==> src/rtl/dma_arbiter_pkg.sv <==
// Shared types and the priority pick function for the DMA request arbiter.
//   arb_state_t : bus-hold sequencer states
//   ch_t        : 2-bit channel select
//   win_t       : {found, ch} result of a priority pick
//   next_winner : fixed (0>1>2>3) or rotating pick starting at low_pri+1
package dma_arbiter_pkg;

   localparam int unsigned NumCh = 4;

   typedef logic [1:0] ch_t;

   typedef enum logic [1:0] {
      IDLE    = 2'd0,
      REQ     = 2'd1,
      SERVE   = 2'd2,
      RELEASE = 2'd3
   } arb_state_t;

   typedef struct packed {
      logic found;
      ch_t  ch;
   } win_t;

   // Scan from lowest to highest priority so the last hit is the winner.
   function automatic win_t next_winner(input logic [NumCh-1:0] eff,
                                        input ch_t              low_pri,
                                        input logic             rotate);
      win_t w;
      ch_t  base;
      ch_t  idx;
      w.found = 1'b0;
      w.ch    = '0;
      base    = rotate ? ch_t'(low_pri + 2'd1) : 2'd0;
      for (int i = NumCh - 1; i >= 0; i--) begin
         idx = ch_t'(base + ch_t'(i));
         if (eff[idx]) begin
            w.found = 1'b1;
            w.ch    = idx;
         end
      end
      return w;
   endfunction

endpackage

==> src/rtl/dma_priority_encoder.sv <==
// Combinational 4-way priority pick, fixed or rotating.
//   eff_i     : effective request vector
//   low_pri_i : channel that currently has lowest priority (rotating mode only)
//   rotate_i  : 0 = fixed 0>1>2>3, 1 = rotating
//   found_o   : at least one request present
//   ch_o      : winning channel (valid when found_o=1)
module dma_priority_encoder
   import dma_arbiter_pkg::*;
(
   input  logic [NumCh-1:0] eff_i,
   input  ch_t              low_pri_i,
   input  logic             rotate_i,
   output logic             found_o,
   output ch_t              ch_o
);

   win_t win;

   assign win     = next_winner(eff_i, low_pri_i, rotate_i);
   assign found_o = win.found;
   assign ch_o    = win.ch;

endmodule

==> src/rtl/dma_priority_arbiter.sv <==
// Request arbiter and bus-hold sequencer for the 4-channel DMA controller.
// Combines hardware DREQ and software requests, runs the HRQ/HLDA handshake and
// holds DACK on the granted channel until the timing engine signals serviceDone.
//
// Ports:
//   CLK, RESET    : clock, asynchronous active-high reset
//   DREQ          : raw channel request pins
//   softReq       : software request bits (never masked, never synchronized)
//   mask          : 1 = ignore hardware DREQ on that channel
//   cmdDisable    : blocks new arbitration (IDLE->REQ only)
//   cmdRotate     : 0 = fixed priority, 1 = rotating priority
//   cmdDreqLow    : DREQ sensed active low
//   cmdDackHigh   : DACK driven active high
//   HLDA          : hold acknowledge from CPU
//   serviceDone   : 1-cycle end-of-service pulse
//   HRQ           : hold request to CPU
//   DACK          : channel acknowledge
//   grantValid    : a channel is in service
//   grantCh       : channel in service
//
// Build option: define DMA_DREQ_SYNC_EN to pass DREQ through a 2-flop
// synchronizer (DREQ-to-HRQ latency 3 cycles instead of 1).
module dma_priority_arbiter
   import dma_arbiter_pkg::*;
#(
   parameter int unsigned NUM_CH = 4
) (
   input  logic              CLK,
   input  logic              RESET,
   input  logic [NUM_CH-1:0] DREQ,
   input  logic [NUM_CH-1:0] softReq,
   input  logic [NUM_CH-1:0] mask,
   input  logic              cmdDisable,
   input  logic              cmdRotate,
   input  logic              cmdDreqLow,
   input  logic              cmdDackHigh,
   input  logic              HLDA,
   input  logic              serviceDone,
   output logic              HRQ,
   output logic [NUM_CH-1:0] DACK,
   output logic              grantValid,
   output ch_t               grantCh
);

   arb_state_t        state_q, state_d;
   ch_t               grant_ch_q, grant_ch_d;
   ch_t               low_pri_q, low_pri_d;
   logic [NUM_CH-1:0] dreq_s;
   logic [NUM_CH-1:0] eff;
   logic [NUM_CH-1:0] dack_act;
   logic              win_found;
   ch_t               win_ch;

`ifdef DMA_DREQ_SYNC_EN
   logic [NUM_CH-1:0] dreq_meta_q, dreq_sync_q;

   always_ff @(posedge CLK or posedge RESET) begin
      if (RESET) begin
         dreq_meta_q <= '0;
         dreq_sync_q <= '0;
      end else begin
         dreq_meta_q <= DREQ;
         dreq_sync_q <= dreq_meta_q;
      end
   end

   assign dreq_s = dreq_sync_q;
`else
   assign dreq_s = DREQ;
`endif

   // Polarity is applied before the mask; software requests bypass both.
   assign eff = softReq | (~mask & (dreq_s ^ {NUM_CH{cmdDreqLow}}));

   dma_priority_encoder u_enc (
      .eff_i     (eff),
      .low_pri_i (low_pri_q),
      .rotate_i  (cmdRotate),
      .found_o   (win_found),
      .ch_o      (win_ch)
   );

   always_ff @(posedge CLK or posedge RESET) begin
      if (RESET) begin
         state_q    <= IDLE;
         grant_ch_q <= '0;
         low_pri_q  <= 2'd3;
      end else begin
         state_q    <= state_d;
         grant_ch_q <= grant_ch_d;
         low_pri_q  <= low_pri_d;
      end
   end

   always_comb begin
      state_d    = state_q;
      grant_ch_d = grant_ch_q;
      low_pri_d  = low_pri_q;
      case (state_q)
         IDLE: begin
            if (!cmdDisable && (|eff)) state_d = REQ;
         end
         REQ: begin
            // Arbitration happens in the HLDA cycle, so a withdrawn request
            // releases the bus without ever asserting DACK.
            if (HLDA) begin
               if (win_found) begin
                  grant_ch_d = win_ch;
                  state_d    = SERVE;
               end else begin
                  state_d = RELEASE;
               end
            end
         end
         SERVE: begin
            if (serviceDone) begin
               if (cmdRotate) low_pri_d = grant_ch_q;
               // HLDA already gone means no release wait is needed.
               state_d = HLDA ? RELEASE : IDLE;
            end else if (!HLDA) begin
               state_d = IDLE;
            end
         end
         RELEASE: begin
            if (!HLDA) state_d = IDLE;
         end
         default: state_d = IDLE;
      endcase
   end

   assign HRQ        = (state_q == REQ) || (state_q == SERVE);
   assign grantValid = (state_q == SERVE);
   assign grantCh    = grant_ch_q;
   assign dack_act   = grantValid ? (NUM_CH'(1) << grant_ch_q) : '0;
   assign DACK       = cmdDackHigh ? dack_act : ~dack_act;

endmodule
==> config.mk <==
export PLATFORM = asap7
export DESIGN_NAME = dma_priority_arbiter
export DESIGN_NICKNAME = d
export VERILOG_FILES = /design/src/rtl/dma_arbiter_pkg.sv /design/src/rtl/dma_priority_encoder.sv /design/src/rtl/dma_priority_arbiter.sv
export SDC_FILE = /design/constraint.sdc
export NUM_CORES = 1
export LEC_CHECK = 0
export BUFFER_PORTS_ARGS = -buffer_cell BUFx2_ASAP7_75t_R
export CORE_AREA = 1.2 1.2 6.2 6.4
export CORNER = TC
export CTS_CLUSTER_DIAMETER = 5
export DETAILED_ROUTE_END_ITERATION = 8
export DIE_AREA = 0 0 7.4 7.6
export PLACE_DENSITY_LB_ADDON = 0.3
export SKIP_LAST_GASP = 1
export SLEW_MARGIN = 20
export SYNTH_ARGS = -nofsm -noshare
export SYNTH_HDL_FRONTEND = slang
export SYNTH_SLANG_ARGS = --single-unit
==> constraint.sdc <==
# times in ps, capacitances in fF
create_clock -name CLK -period 290 [get_ports CLK]
set_clock_uncertainty 15 [all_clocks]
set_input_delay 29 -clock CLK [delete_from_list [all_inputs] [get_ports CLK]]
set_output_delay 29 -clock CLK [all_outputs]
set_load 10 [all_outputs]
# Yosys cells after proc, flatten, opt, wreduce, memory -nomap -nowiden
# Index checks and enable logic that the tools add are counted.
totals:
  regBits: 6
  input_bits: 20
  out_inout_bits: 8
  wordCells: 52
classes:
  n_addsub: 4
  magnitude_cmp: 4
  n_eq_ne: 5
  n_shift: 1
  muxes: 22
  n_bitwise: 5
  n_reduce_logical: 8
op_table:
  columns: ["operator", "count"]
  rows:
  - ["$lt 2x3->1 const B", 4]
  - ["$mux 2", 6]
  - ["$mux 3", 4]
  - ["$bmux 1 s2", 4]
  - ["$mux 4", 2]
  - ["$not 4->4", 2]
  - ["$pmux 2 s4", 1]
  - ["$reduce_and 3->1", 2]
  - ["$mux 1", 5]
  - ["$add 2x1->2 const B", 2]
  - ["$add 2x2->2 const B", 2]
  - ["$and 4x4->4", 1]
  - ["$eq 2x2->1 const B", 2]
  - ["$ne 2x2->1 const B", 2]
  - ["$or 4x4->4", 1]
  - ["$reduce_or 4->1", 1]
  - ["$shl 1x2->4 const A", 1]
  - ["$xor 4x4->4", 1]
  - ["$eq 2x1->1 const B", 1]
  - ["$logic_not 2->1", 1]
  - ["$reduce_and 2->1", 1]
  - ["$logic_and 1x1->1", 1]
  - ["$logic_not 1->1", 1]
  - ["$logic_or 1x1->1", 1]

# Depth between registers and ports, before layout
# Gate-level depths: netlist of the first run.
depth:
  ltp_word: 12
  depth_mapped: 7
  depth_no_buf: 6

# Cells and area by module
# From an unflattened synthesis of the first run, not the netlist that was laid out.
unflattened:
  cells_unflattened: 91
  hier_area_um2: 10.935
modules_own_cells:
  columns: ["mod", "n_inst", "cells_per_inst", "area_each_um2", "seq_area_each_um2"]
  rows:
  - ["dma_priority_arbiter", 1, 53, 6.751, 2.274]
  - ["dma_priority_encoder", 1, 38, 4.184, 0.000]

# Least setup slack after synthesis of the first run
# OpenSTA, ideal clock, no wires.
synth_timing:
  path_kind: "reg2reg"
  startpoint: "reg low_pri_q[0]"
  endpoint: "reg grant_ch_q[0], in the netlist grantCh[0]"
  setup_time_ps: 19.0
  t_arrival_ps: 250.8
  required_ps: 256.0
  slack_ps: 5.2
  stages_incl_launch_ff: 8
  n_path_buf: 1
  synth_period_minus_slack_ps: 284.8
  cell_sequence: "DFFASRHQNx1 -> BUFx2 -> XOR2x2 -> AND2x2 -> OA211x2 -> OR4x1 -> AOI211x1 -> OA31x2"
synth_between:
  elab_chain_len: 10
  word_cells_on_any_way: 18
  classes_between: "4 x add/sub; 13 x mux; 1 x reduce/logical"
synth_rtl:
  columns: ["item", "line_no", "source"]
  rows:
  - ["start: declaration", "dma_priority_arbiter.sv:47", "ch_t low_pri_q, low_pri_d;"]
  - ["start signal: assignment", "dma_priority_arbiter.sv:91", "low_pri_q <= low_pri_d;"]
  - ["$add 2x1->2 (*)", "dma_arbiter_pkg.sv:33", "base = rotate ? ch_t'(low_pri + 2'd1) : 2'd0;"]
  - ["$mux 2 (*)", "dma_arbiter_pkg.sv:33", null]
  - ["$add 2x2->2", "dma_arbiter_pkg.sv:35", "idx = ch_t'(base + ch_t'(i));"]
  - ["$bmux 1 s2", "dma_arbiter_pkg.sv:36", "if (eff[idx]) begin"]
  - ["$mux 1 (not written as such)", "dma_arbiter_pkg.sv:36", null]
  - ["$mux 3 (3 in series)", "dma_arbiter_pkg.sv:36", null]
  - ["$mux 3 (*)", "dma_arbiter_pkg.sv:36", null]
  - ["$reduce_and 3->1 (no line)", null, null]
  - ["end signal: assignment", "dma_priority_arbiter.sv:90", "grant_ch_q <= grant_ch_d;"]
  - ["end: declaration", "dma_priority_arbiter.sv:46", "ch_t grant_ch_q, grant_ch_d;"]
# Mark *: on every way between the ends. The rest lies on a longest branch, timed or not. The select of a mux whose other input is x is not followed.
# A chain may end at the register's enable or synchronous reset.

# Worst setup path after layout of the first run
# Same ends and word-level chain as after synthesis.

==> impl_results.md, run 1 <==
- Max_cap viols: 0
- WL/cell: 1.29 um
- Fraction of registers with async set/reset: 100%
- Clock Power Share: 7.3%
- Reg2reg path depth: 7
- Most used DFF post-synth: DFFASRHQNx1
- GRT Residual Overflow: 0
- Row cnt: 18
- Total number of vias: 885
- Area of the multi-input gates: between 7 and 8 um^2
- Yosys reg bits: 6
- Area Overhead vs Synth: 37.9%
- Avg Inst Size Synth: 0.123 um^2
- Pin count of the biggest net entering global routing: 11
- Reg2Reg Setup Slack: 7 ps
- Mapped Area: 10.9 um^2
- Fillers: 150
- Worst min path class: input port to flip-flop
- Gate Count Post-Synth: 88
- Critical Path Start Type: flip-flop
- Non-Filler Instances: between 150 and 200
- I/O pins: 28
- Post-synth cell types: 25
- Reg2reg start: low_pri_q[0]
- Routed vias/inst: 5.36
- Worst hold slack: 1.29 ps
- Buf+Inv Stages, Crit Path: 1
- Initial DRT Pass Iterations: 2
- Tmin final: 283 ps
- Power per cell area: 17,000 mW/mm^2
- RSZ-0062 raised after global routing: true
- Crit path max fanout: 5
- Top delay family on crit path: compound AO/OA/AOI/OAI gates
- Share of cells above drive strength 1: 54.3%
- Die X: between 7 and 8 um
- Clk sinks: 6
- Storage element area: about 2.3 um^2
- TritonCTS Buffers: 3
- First-pass GRT wire length: 367 um
- Final core occ: 62.7%
- CP required: 294 ps
- WP depth: 7
- Crit share post-route: 97.6%
- Number of global-route vias before repair: 934
- CP Capture Point: grantCh[0]
- Clk buf depth: 2
- Iter 0 DRT Violations: 9
- Critical Path End Type: flip-flop
- Dpl hpwl: 196 um
- Post-DRT Antenna Nets: 0
- Crit-path cells: BUFx3 -> AOI21x1 -> OAI21x1 -> OA211x2 -> OR4x1 -> AOI211x1 -> OA31x2
- Layout Nets: 151
- Input/output buffers: 27
- CP arrival: 287 ps
- Sw frac: 47.4%
- Maximum clock rate: 3530 MHz
- Clk root buf: BUFx2
- # diodes: 0
- Tightest Pin Transition: 55.1 ps
- Clock Pin Slew Worst Setup and Hold Paths: approximately 12 ps
- RR Endpoint: grantCh[0]
- Crit path from: low_pri_q[0]
- DP Cell Count: approximately 160
- Max Slew Vio Count: 0
- Critical path's largest stage delay: 67 ps
- Slew headroom: 82.8%
- NetSw: 0.000121 W
- Setup-failing EPs final: 0
- Status: completed
- CTS HTree Levels: 1
- Yosys warns: 1
- Placer Congestion: 0.477
- Seq pwr share: 19.0%
- Post-detailed-routing wire length: around 210 um
- CP max-delay cell: DFFASRHQNx1
- Combinational share of power: approximately three quarters
- DIE AREA: 56.2 um^2
- All-Layer GR Usage: 5.03%
- Drt drc: 0
- Skew-Pair Late Insertion Delay: between 30 and 40 ps
- Core area: 23.9 um^2
- CTS tree: built
- CP Class: flip-flop to flip-flop
- Internal: roughly 0.00013 W
- Starting Density: 45.5%
- Sequential fraction of the synthesis area: 20.9%
- Die H: 7.60 um
- Peak VDD IR: between 7 and 8 mV
- Leakage: around 10 nW
- Hold Violations, Final: 0
==> cells in the final DEF, fill, tap and decap left out <==
cell type / instances
XOR2x2: 4
OA21x2: 8
OR2x2: 1
AND3x1: 5
AND2x2: 5
DFFASRHQNx1: 6
BUFx6f: 1
OA31x2: 1
AOI21x1: 2
BUFx3: 10
NAND2x1: 7
OAI21x1: 2
OR4x1: 1
AO21x1: 8
TIEHIx1: 6
BUFx2: 27
OR5x1: 1
AO221x1: 1
AOI211x1: 4
NOR2x1: 4
INVx1: 10
AND4x1: 1
NAND3x1: 1
AO21x2: 2
OA211x2: 4
AO211x2: 1
XNOR2x2: 6
==> kinds of logic (layout without fill, tap and decap cells) <==
kind of cell	after synthesis	after routing	share of synthesized area (%)
XOR/XNOR	10	10	14.8
flip-flops	6	6	20.9
AND/OR/NAND/NOR	26	26	22.1
buffers and inverters	12	48	5.37
other	1	6	0.403
AO/OA/AOI/OAI	33	33	36.4
==> metrics by stage <==
stage	setup WS [ps]	setup TNS (ps)	instance area [um^2]	power, W
after floorplan	5.18	0	11.1	0.000198
after global placement	5.91	0	14.4	0.000231
after detailed placement	4.16	0	14.4	0.000233
after CTS	2.93	0	14.9	0.000255
after global routing	-2.25	-3.87	15.0	0.000266
final	7.03	0	15.0	0.000254
==> layer usage <==
metal,global-route usage (%),wire length (um)
M7,0,0
M4,2.33,28
M6,0,0
M3,10.4,103
M5,2.92,13
M2,8.94,68
==> area by class of cell <==
type                       instances  share of cell area (%)
multi-input combinational         69                    53.2
timing repair buffer              35                    18.5
sequential                         6                    15.2
tap                               36                    7.01
inverter                          10                    2.92
tie                                6                    1.75
clock buffer                       3                    1.46
==> timing repair <==
item                       CTS  global route
resized for setup            4             0
setup buffers                1             1
hold buffers                 1             0
setup endpoints to repair    4             5
hold endpoints to repair     6             0
pin swaps                    0             2
==> registers in the layout (all words and copies together), names as in the netlist <==
name / count
grantCh: 2
low_pri_q: 2
state_q: 2
==> synth_stat cells (all sizes together), types with 2 or more instances <==
master | instances | share of area, %
INV | 10 | 4.0
OAI21 | 2 | 2.1
AO21 | 10 | 8.3
BUF | 2 | 1.3
AOI211 | 4 | 6.4
AND3 | 5 | 4.0
NAND2 | 7 | 5.6
DFFASRHQN | 6 | 21
NOR2 | 4 | 3.2
AND2 | 5 | 4.0
AOI21 | 2 | 2.1
XNOR2 | 6 | 8.9
OA211 | 4 | 4.3
XOR2 | 4 | 5.9
OA21 | 8 | 7.5
==> worst min-delay path by stage <==
stage | from | endpoint | slack (ps) | depth (start not counted)
global placement | RESET | state_q[1] | 26 | 2
CTS | HLDA | state_q[1] | 0.8 | 2
finish | HLDA | state_q[1] | 1 | 2
floorplan | RESET | grantCh[0] | 7 | 1
global route | HLDA | state_q[1] | 0.5 | 2
detailed placement | RESET | state_q[0] | 27 | 2
==> power groups by stage <==
stage          Sequential, W   Clock, W  Combinational (W)
3_3_place_gp       0.0000494          0           0.000182
3_5_place_dp       0.0000497          0           0.000183
5_1_grt            0.0000496  0.0000201           0.000196
6_report           0.0000483  0.0000186           0.000187
2_1_floorplan      0.0000489          0           0.000149
4_1_cts            0.0000486  0.0000190           0.000187
(Power assumes the default switching activity.)
==> run 2: changes to the inputs <==
==> constraint.sdc (replaced) <==
# times in ps, capacitances in fF
create_clock -name CLK -period 290 [get_ports CLK]
set_clock_uncertainty 15 [all_clocks]
set_input_delay 29 -clock CLK [delete_from_list [all_inputs] [get_ports CLK]]
set_output_delay 29 -clock CLK [all_outputs]
set_load 0.5 [all_outputs]
==> run 2 against run 1 <==
Final cell count is 0.61% higher; non-clock buffer count rose by 1; global-route usage up 0.24 points; power down 15%; die area unchanged; first-iteration DRC count grew 120%.
==> impl_results.md, run 2 (synthesized netlist as in run 1, its figures left out) <==
- CP max-delay cell: DFFASRHQNx1
- I/O pins: 28 (unchanged)
- Leakage: 10.5 nW (+0.61%)
- WL/cell: 1.33 um (+2.7%)
- Power per cell area: 14,300 mW/mm^2 (-16%)
- Skew-Pair Late Insertion Delay: 36 ps (about the same)
- Share of cells above drive strength 1: 55.4% (+1.1 points)
- CP Class: flip-flop to flip-flop
- NetSw: 0.0000812 W (-33%)
- Dpl hpwl: 200 um (+2.0%)
- CTS HTree Levels: 1 (unchanged)
- Clk sinks: 6 (unchanged)
- Peak VDD IR: 5.43 mV (-24%)
- CTS tree: built
- Pwr Total: 0.000215 W (-15%)
- Setup-failing EPs final: 0 (unchanged)
- Total number of vias: 922 (+4.2%)
- Tightest Pin Transition: 54.8 ps (-0.300 ps)
- # diodes: 0 (unchanged)
- Post-detailed-routing wire length: 220 um (+3.3%)
- Combinational share of power: 68.1% (-5.5 points)
- Tmin final: 282 ps (-1.25 ps)
- Worst min path class: input port to asynchronous set/reset pin
- GRT Residual Overflow: 0 (unchanged)
- Maximum clock rate: 3550 MHz (+0.44%)
- Row cnt: 18 (unchanged)
- Clk buf depth: 2 (unchanged)
- Critical path's largest stage delay: 68 ps (about the same)
- RR Endpoint: grantCh[0]
- Post-DRT Antenna Nets: 0 (unchanged)
- CP arrival: 286 ps (about the same)
- Iter 0 DRT Violations: 20 (+11)
- Die H: 7.60 um (unchanged)
- Sw frac: 37.8% (-9.6 points)
- Pin count of the biggest net entering global routing: 11 (unchanged)
- Layout Nets: 152 (+0.66%)
- Reg2Reg Setup Slack: 8 ps (about the same)
- WP depth: 7 (unchanged)
- Setup TNS Final: 0 ps (unchanged)
- Starting Density: 45.5% (unchanged)
- Commonest non-fill, non-tap cell in the layout: BUFx2
- Initial DRT Pass Iterations: 2 (unchanged)
- Drt drc: 0 (unchanged)
- Input/output buffers: 27 (unchanged)
- Die X: 7.40 um (unchanged)
- Reg2reg path depth: 7 (unchanged)
- Placer Congestion: 0.473 (-0.71%)
- Hold Violations, Final: 0 (unchanged)
- Crit share post-route: 97.1% (-0.43 points)
- Number of global-route vias before repair: 978 (+4.7%)
- Core area: 23.9 um^2 (unchanged)
- Clock Pin Slew Worst Setup and Hold Paths: 12 ps (about the same)
- Critical Path Start Type: flip-flop
- DIE AREA: 56.2 um^2 (unchanged)
- Clock Power Share: 8.7% (+1.4 points)
- Fillers: 149 (-0.67%)
- Area Overhead vs Synth: 38.7%
- Crit path max fanout: 5 (unchanged)
- RSZ-0062 raised after global routing: false
- Max Slew Vio Count: 0 (unchanged)
- Reg2reg start: low_pri_q[0]
- Buf+Inv Stages, Crit Path: 1 (unchanged)
- Seq pwr share: 23.1% (+4.1 points)
- Crit-path cells: BUFx3 -> AOI21x1 -> OAI21x1 -> OA211x2 -> OR4x1 -> AOI211x1 -> OA31x2
- Max_cap viols: 0 (unchanged)
- Routed vias/inst: 5.55 (+3.6%)
- Internal: 0.000134 W (about the same)
- First-pass GRT wire length: 380 um (+3.5%)
- Most frequent cells in the layout: BUFx2 (32), INVx1 (9), OA21x2 (8), AO21x1 (8), NAND2x1 (7)
- Critical Path End Type: flip-flop
- Slew headroom: 82.9% (+0.094 points)
- All-Layer GR Usage: 5.27% (+0.24 points)
- TritonCTS Buffers: 3 (unchanged)
- Clk root buf: BUFx2
- CP required: 294 ps (about the same)
- Status: completed
- Top delay family on crit path: compound AO/OA/AOI/OAI gates
## run 2: cell types whose count changed in the layout (fill, tap and decap cells not counted), sizes merged
cell  before  now
BUF       38   39
## run 2: worst max-delay path by stage
stage,start,endpoint,slack [ps]
final,low_pri_q[0],grantCh[0],8
after detailed placement,low_pri_q[0],grantCh[0],4
after global routing,low_pri_q[0],grantCh[0],0.5
after CTS,state_q[1],DACK[1],1
after floorplan,low_pri_q[0],grantCh[0],5
after global placement,low_pri_q[0],grantCh[0],6
## run 2: routing by layer
| metal | global-route usage (%) | vias to the layer above | routed length, um |
|---|---|---|---|
| M5 | 3.30 | 0 | 15 |
| M1 | - | 387 | - |
| M6 | 0 | 0 | 0 |
| M3 | 11.1 | 51 | 110 |
| M4 | 2.49 | 11 | 28 |
| M2 | 8.74 | 473 | 66 |
| M7 | 0 | - | 0 |
## run 2: area by class of cell
type / count / area [um^2] / area share, %
Sequential cell: 6 / 2.27 / 15.1
Tie cell: 6 / 0.262 / 1.74
Clock buffer: 3 / 0.219 / 1.45
Tap cell: 36 / 1.05 / 6.97
Multi-Input combinational cell: 69 / 8.02 / 53.2
Timing Repair Buffer: 36 / 2.78 / 18.5
Inverter: 10 / 0.452 / 3.00
## run 2: power groups by stage
stage | sequential (W) | clock [W] | combinational (W)
after floorplan | 0.0000489 | 0 | 0.000107
after global placement | 0.0000494 | 0 | 0.000140
after detailed placement | 0.0000497 | 0 | 0.000141
after CTS | 0.0000492 | 0.0000190 | 0.000142
after global routing | 0.0000508 | 0.0000206 | 0.000155
final | 0.0000497 | 0.0000188 | 0.000146
## run 2: stage by stage
step / area, um^2 / utilization [%] / cells / worst slack (ps) / hold slack (ps)
6_report: 15.1 / 63.1 / 166 / 8.28 / 4.86
5_1_grt: 15.1 / 63.1 / 166 / 0.548 / 4.29
4_1_cts: 14.7 / 61.7 / 163 / 1.03 / 0.818
3_5_place_dp: 14.4 / 60.5 / 159 / 4.11 / 27.3
3_3_place_gp: 14.4 / 60.5 / 159 / 6.03 / 26.1
2_1_floorplan: 11.1 / - / 93 / 5.18 / 6.77
## run 2: timing repair
| action | in CTS | in global routing |
|---|---|---|
| resized for setup | 0 | 2 |
| hold endpoints to repair | 6 | 1 |
| setup buffers | 0 | 2 |
| setup endpoints to repair | 0 | 5 |
| hold buffers | 1 | 1 |
## run 2: tightest hold or removal path, delay by kind of cell
kind | cells | cell delay (ps)
buffers and inverters | 3 | 55
==> run 3: changes to the inputs <==
--- a/config.mk
+++ b/config.mk
@@ -6,11 +6,13 @@
 export NUM_CORES = 1
 export LEC_CHECK = 0
 export BUFFER_PORTS_ARGS = -buffer_cell BUFx2_ASAP7_75t_R
-export CORE_AREA = 1.2 1.2 6.2 6.4
+export CELL_PAD_IN_SITES_DETAIL_PLACEMENT = 1
+export CELL_PAD_IN_SITES_GLOBAL_PLACEMENT = 1
+export CORE_AREA = 1.2 1.2 6.9 7.1
 export CORNER = TC
 export CTS_CLUSTER_DIAMETER = 5
 export DETAILED_ROUTE_END_ITERATION = 8
-export DIE_AREA = 0 0 7.4 7.6
+export DIE_AREA = 0 0 8.1 8.3
 export PLACE_DENSITY_LB_ADDON = 0.3
 export SKIP_LAST_GASP = 1
 export SLEW_MARGIN = 20
==> run 3 against run 2 <==
Sequential cell count did not move; critical endpoint unchanged; cell area grew 0.68%; die area up 20%; power is 0.60% higher; core utilization shrank 15 points; routed wire length up 14%; maximum frequency shrank 0.91%; critical path type unchanged; highest routed layer unchanged; global-route usage fell by 0.65 points.
==> impl_results.md, run 3 (synthesized netlist as in run 1, its figures left out) <==
- CTS tree: built
- Leakage: 10.4 nW (-0.65%)
- Placer Congestion: 0.467 (-1.3%)
- Most frequent cells in the layout: BUFx2 (31), INVx1 (9), OA21x2 (8), AO21x1 (8), NAND2x1 (7)
- Setup TNS Final: 0 ps (unchanged)
- Area Overhead vs Synth: 39.6%
- Post-DRT Antenna Nets: 0 (unchanged)
- CTS HTree Levels: 1 (unchanged)
- RR Endpoint: grantCh[0]
- Iter 0 DRT Violations: 16 (-20%)
- Die X: 8.10 um (+9.5%)
- Final instance area: 15.2 um^2 (+0.68%)
- Post-detailed-routing wire length: 251 um (+14%)
- WL/cell: 1.47 um (+11%)
- Setup-failing EPs final: 0 (unchanged)
- Clk buf depth: 2 (unchanged)
- Worst Hold Launch: HLDA
- Peak VDD IR: 5.50 mV (+1.3%)
- Worst min path class: input port to flip-flop
- Reg2reg start: low_pri_q[0]
- Maximum clock rate: 3520 MHz (-0.91%)
- Clk root buf: BUFx2
- Fillers: 240 (+61%)
- Share of cells above drive strength 1: 55.0% (-0.35 points)
- Dpl hpwl: 225 um (+13%)
- Core area: 31.8 um^2 (+33%)
- DIE AREA: 67.2 um^2 (+20%)
- RSZ-0062 raised after global routing: true
- Power per cell area: 14,300 mW/mm^2 (about the same)
- Buf+Inv Stages, Crit Path: 1 (unchanged)
- Top delay family on crit path: compound AO/OA/AOI/OAI gates
- Drt drc: 0 (unchanged)
- Skew-Pair Late Insertion Delay: 36 ps (about the same)
- GRT Residual Overflow: 0 (unchanged)
- Die H: 8.30 um (+9.2%)
- All-Layer GR Usage: 4.62% (-0.65 points)
- Commonest non-fill, non-tap cell in the layout: BUFx2
- Crit share post-route: 98.0% (+0.89 points)
- Max Slew Vio Count: 0 (unchanged)
- Row cnt: 21 (+3)
- CP Class: flip-flop to flip-flop
- CP arrival: 289 ps (+3 ps)
- Area after DPL: 14.6 um^2 (+1.2%)
- Tmin final: 284 ps (+2.58 ps)
- First-pass GRT wire length: 404 um (+6.3%)
- Crit-path cells: BUFx3 -> AOI21x1 -> OAI21x1 -> OA211x2 -> OR4x1 -> AOI211x1 -> OA31x2
- Crit path max fanout: 4 (-1)
- Total number of vias: 887 (-3.8%)
- Slew headroom: 81.5% (-1.4 points)
- Cell depth of the worst hold path: 2
- I/O pins: 28 (unchanged)
- CP required: 295 ps (about the same)
- TritonCTS Buffers: 3 (unchanged)
- Clock Pin Slew Worst Setup and Hold Paths: 14 ps (+2 ps)
- Pin count of the biggest net entering global routing: 11 (unchanged)
- CP max-delay cell: DFFASRHQNx1
- Reg2Reg Setup Slack: 6 ps (-3 ps)
- Critical Path Start Type: flip-flop
- Min-Delay Endpoint: state_q[1]
- Hold Violations, Final: 0 (unchanged)
- Routed vias/inst: 5.19 (-6.6%)
- Initial DRT Pass Iterations: 2 (unchanged)
- Starting Density: 34.1% (-11 points)
- Critical path's largest stage delay: 71 ps (+4 ps)
- Tightest Pin Transition: 59.1 ps (+4.33 ps)
- Max_cap viols: 0 (unchanged)
- # diodes: 0 (unchanged)
- Critical Path End Type: flip-flop
- Status: completed
- Layout Nets: 151 (-0.66%)
- Clk sinks: 6 (unchanged)
- Number of global-route vias before repair: 965 (-1.3%)
- Reg2reg path depth: 7 (unchanged)
- Input/output buffers: 27 (unchanged)
[run 3: cell count changes in the layout (fill, tap and decap cells not counted), sizes merged]
cell	delta
BUF	-1
[run 3: final cells by class]
type | count | area, um^2 | area share (%)
flip-flops and latches | 6 | 2.27 | 15.0
clock buffers | 3 | 0.219 | 1.44
well taps | 42 | 1.22 | 8.08
tie cells | 6 | 0.262 | 1.73
multi-input cells | 69 | 8.02 | 52.9
repair buffers | 35 | 2.71 | 17.9
inverters | 10 | 0.452 | 2.98
[run 3: worst max-delay path by stage]
stage,end,from,cells past startpoint
2_1_floorplan,grantCh[0],low_pri_q[0],7
3_3_place_gp,grantCh[0],low_pri_q[0],7
3_5_place_dp,grantCh[0],low_pri_q[0],7
4_1_cts,DACK[0],state_q[1],5
5_1_grt,grantCh[0],low_pri_q[0],7
6_report,grantCh[0],low_pri_q[0],7
[run 3: metal layers]
layer  global-route usage [%]  up-vias  wire length, um
M1                          -      385                -
M2                       7.83      463               86
M3                       10.8       30              132
M4                       1.38        9               19
M5                       2.27        0               13
M6                          0        0                0
M7                          0        -                0
[run 3: timing repair]
action,in CTS,in global routing
hold buffers,1,0
hold endpoints to repair,6,0
setup endpoints to repair,0,6
setup buffers,0,2
gates resized for setup,0,2
[run 3: power breakdown]
group          internal (W)  switching, W  total (W)
Combinational     0.0000836     0.0000634   0.000147
Clock             0.0000105    0.00000865  0.0000191
Sequential        0.0000393     0.0000106  0.0000499
Total              0.000133     0.0000827   0.000216
[run 3: stage by stage]
step | utilization [%] | total power, W | hold WS [ps] | worst slack (ps) | cells
after floorplan | - | 0.000156 | 6.77 | 5.18 | 93
after global placement | 45.9 | 0.000190 | 26.7 | 6.43 | 165
after detailed placement | 45.9 | 0.000192 | 27.6 | 4.13 | 165
after CTS | 46.8 | 0.000212 | 1.65 | 0.800 | 169
after global routing | 47.6 | 0.000227 | 0.813 | -1.29 | 171
final | 47.6 | 0.000216 | 2.20 | 5.70 | 171
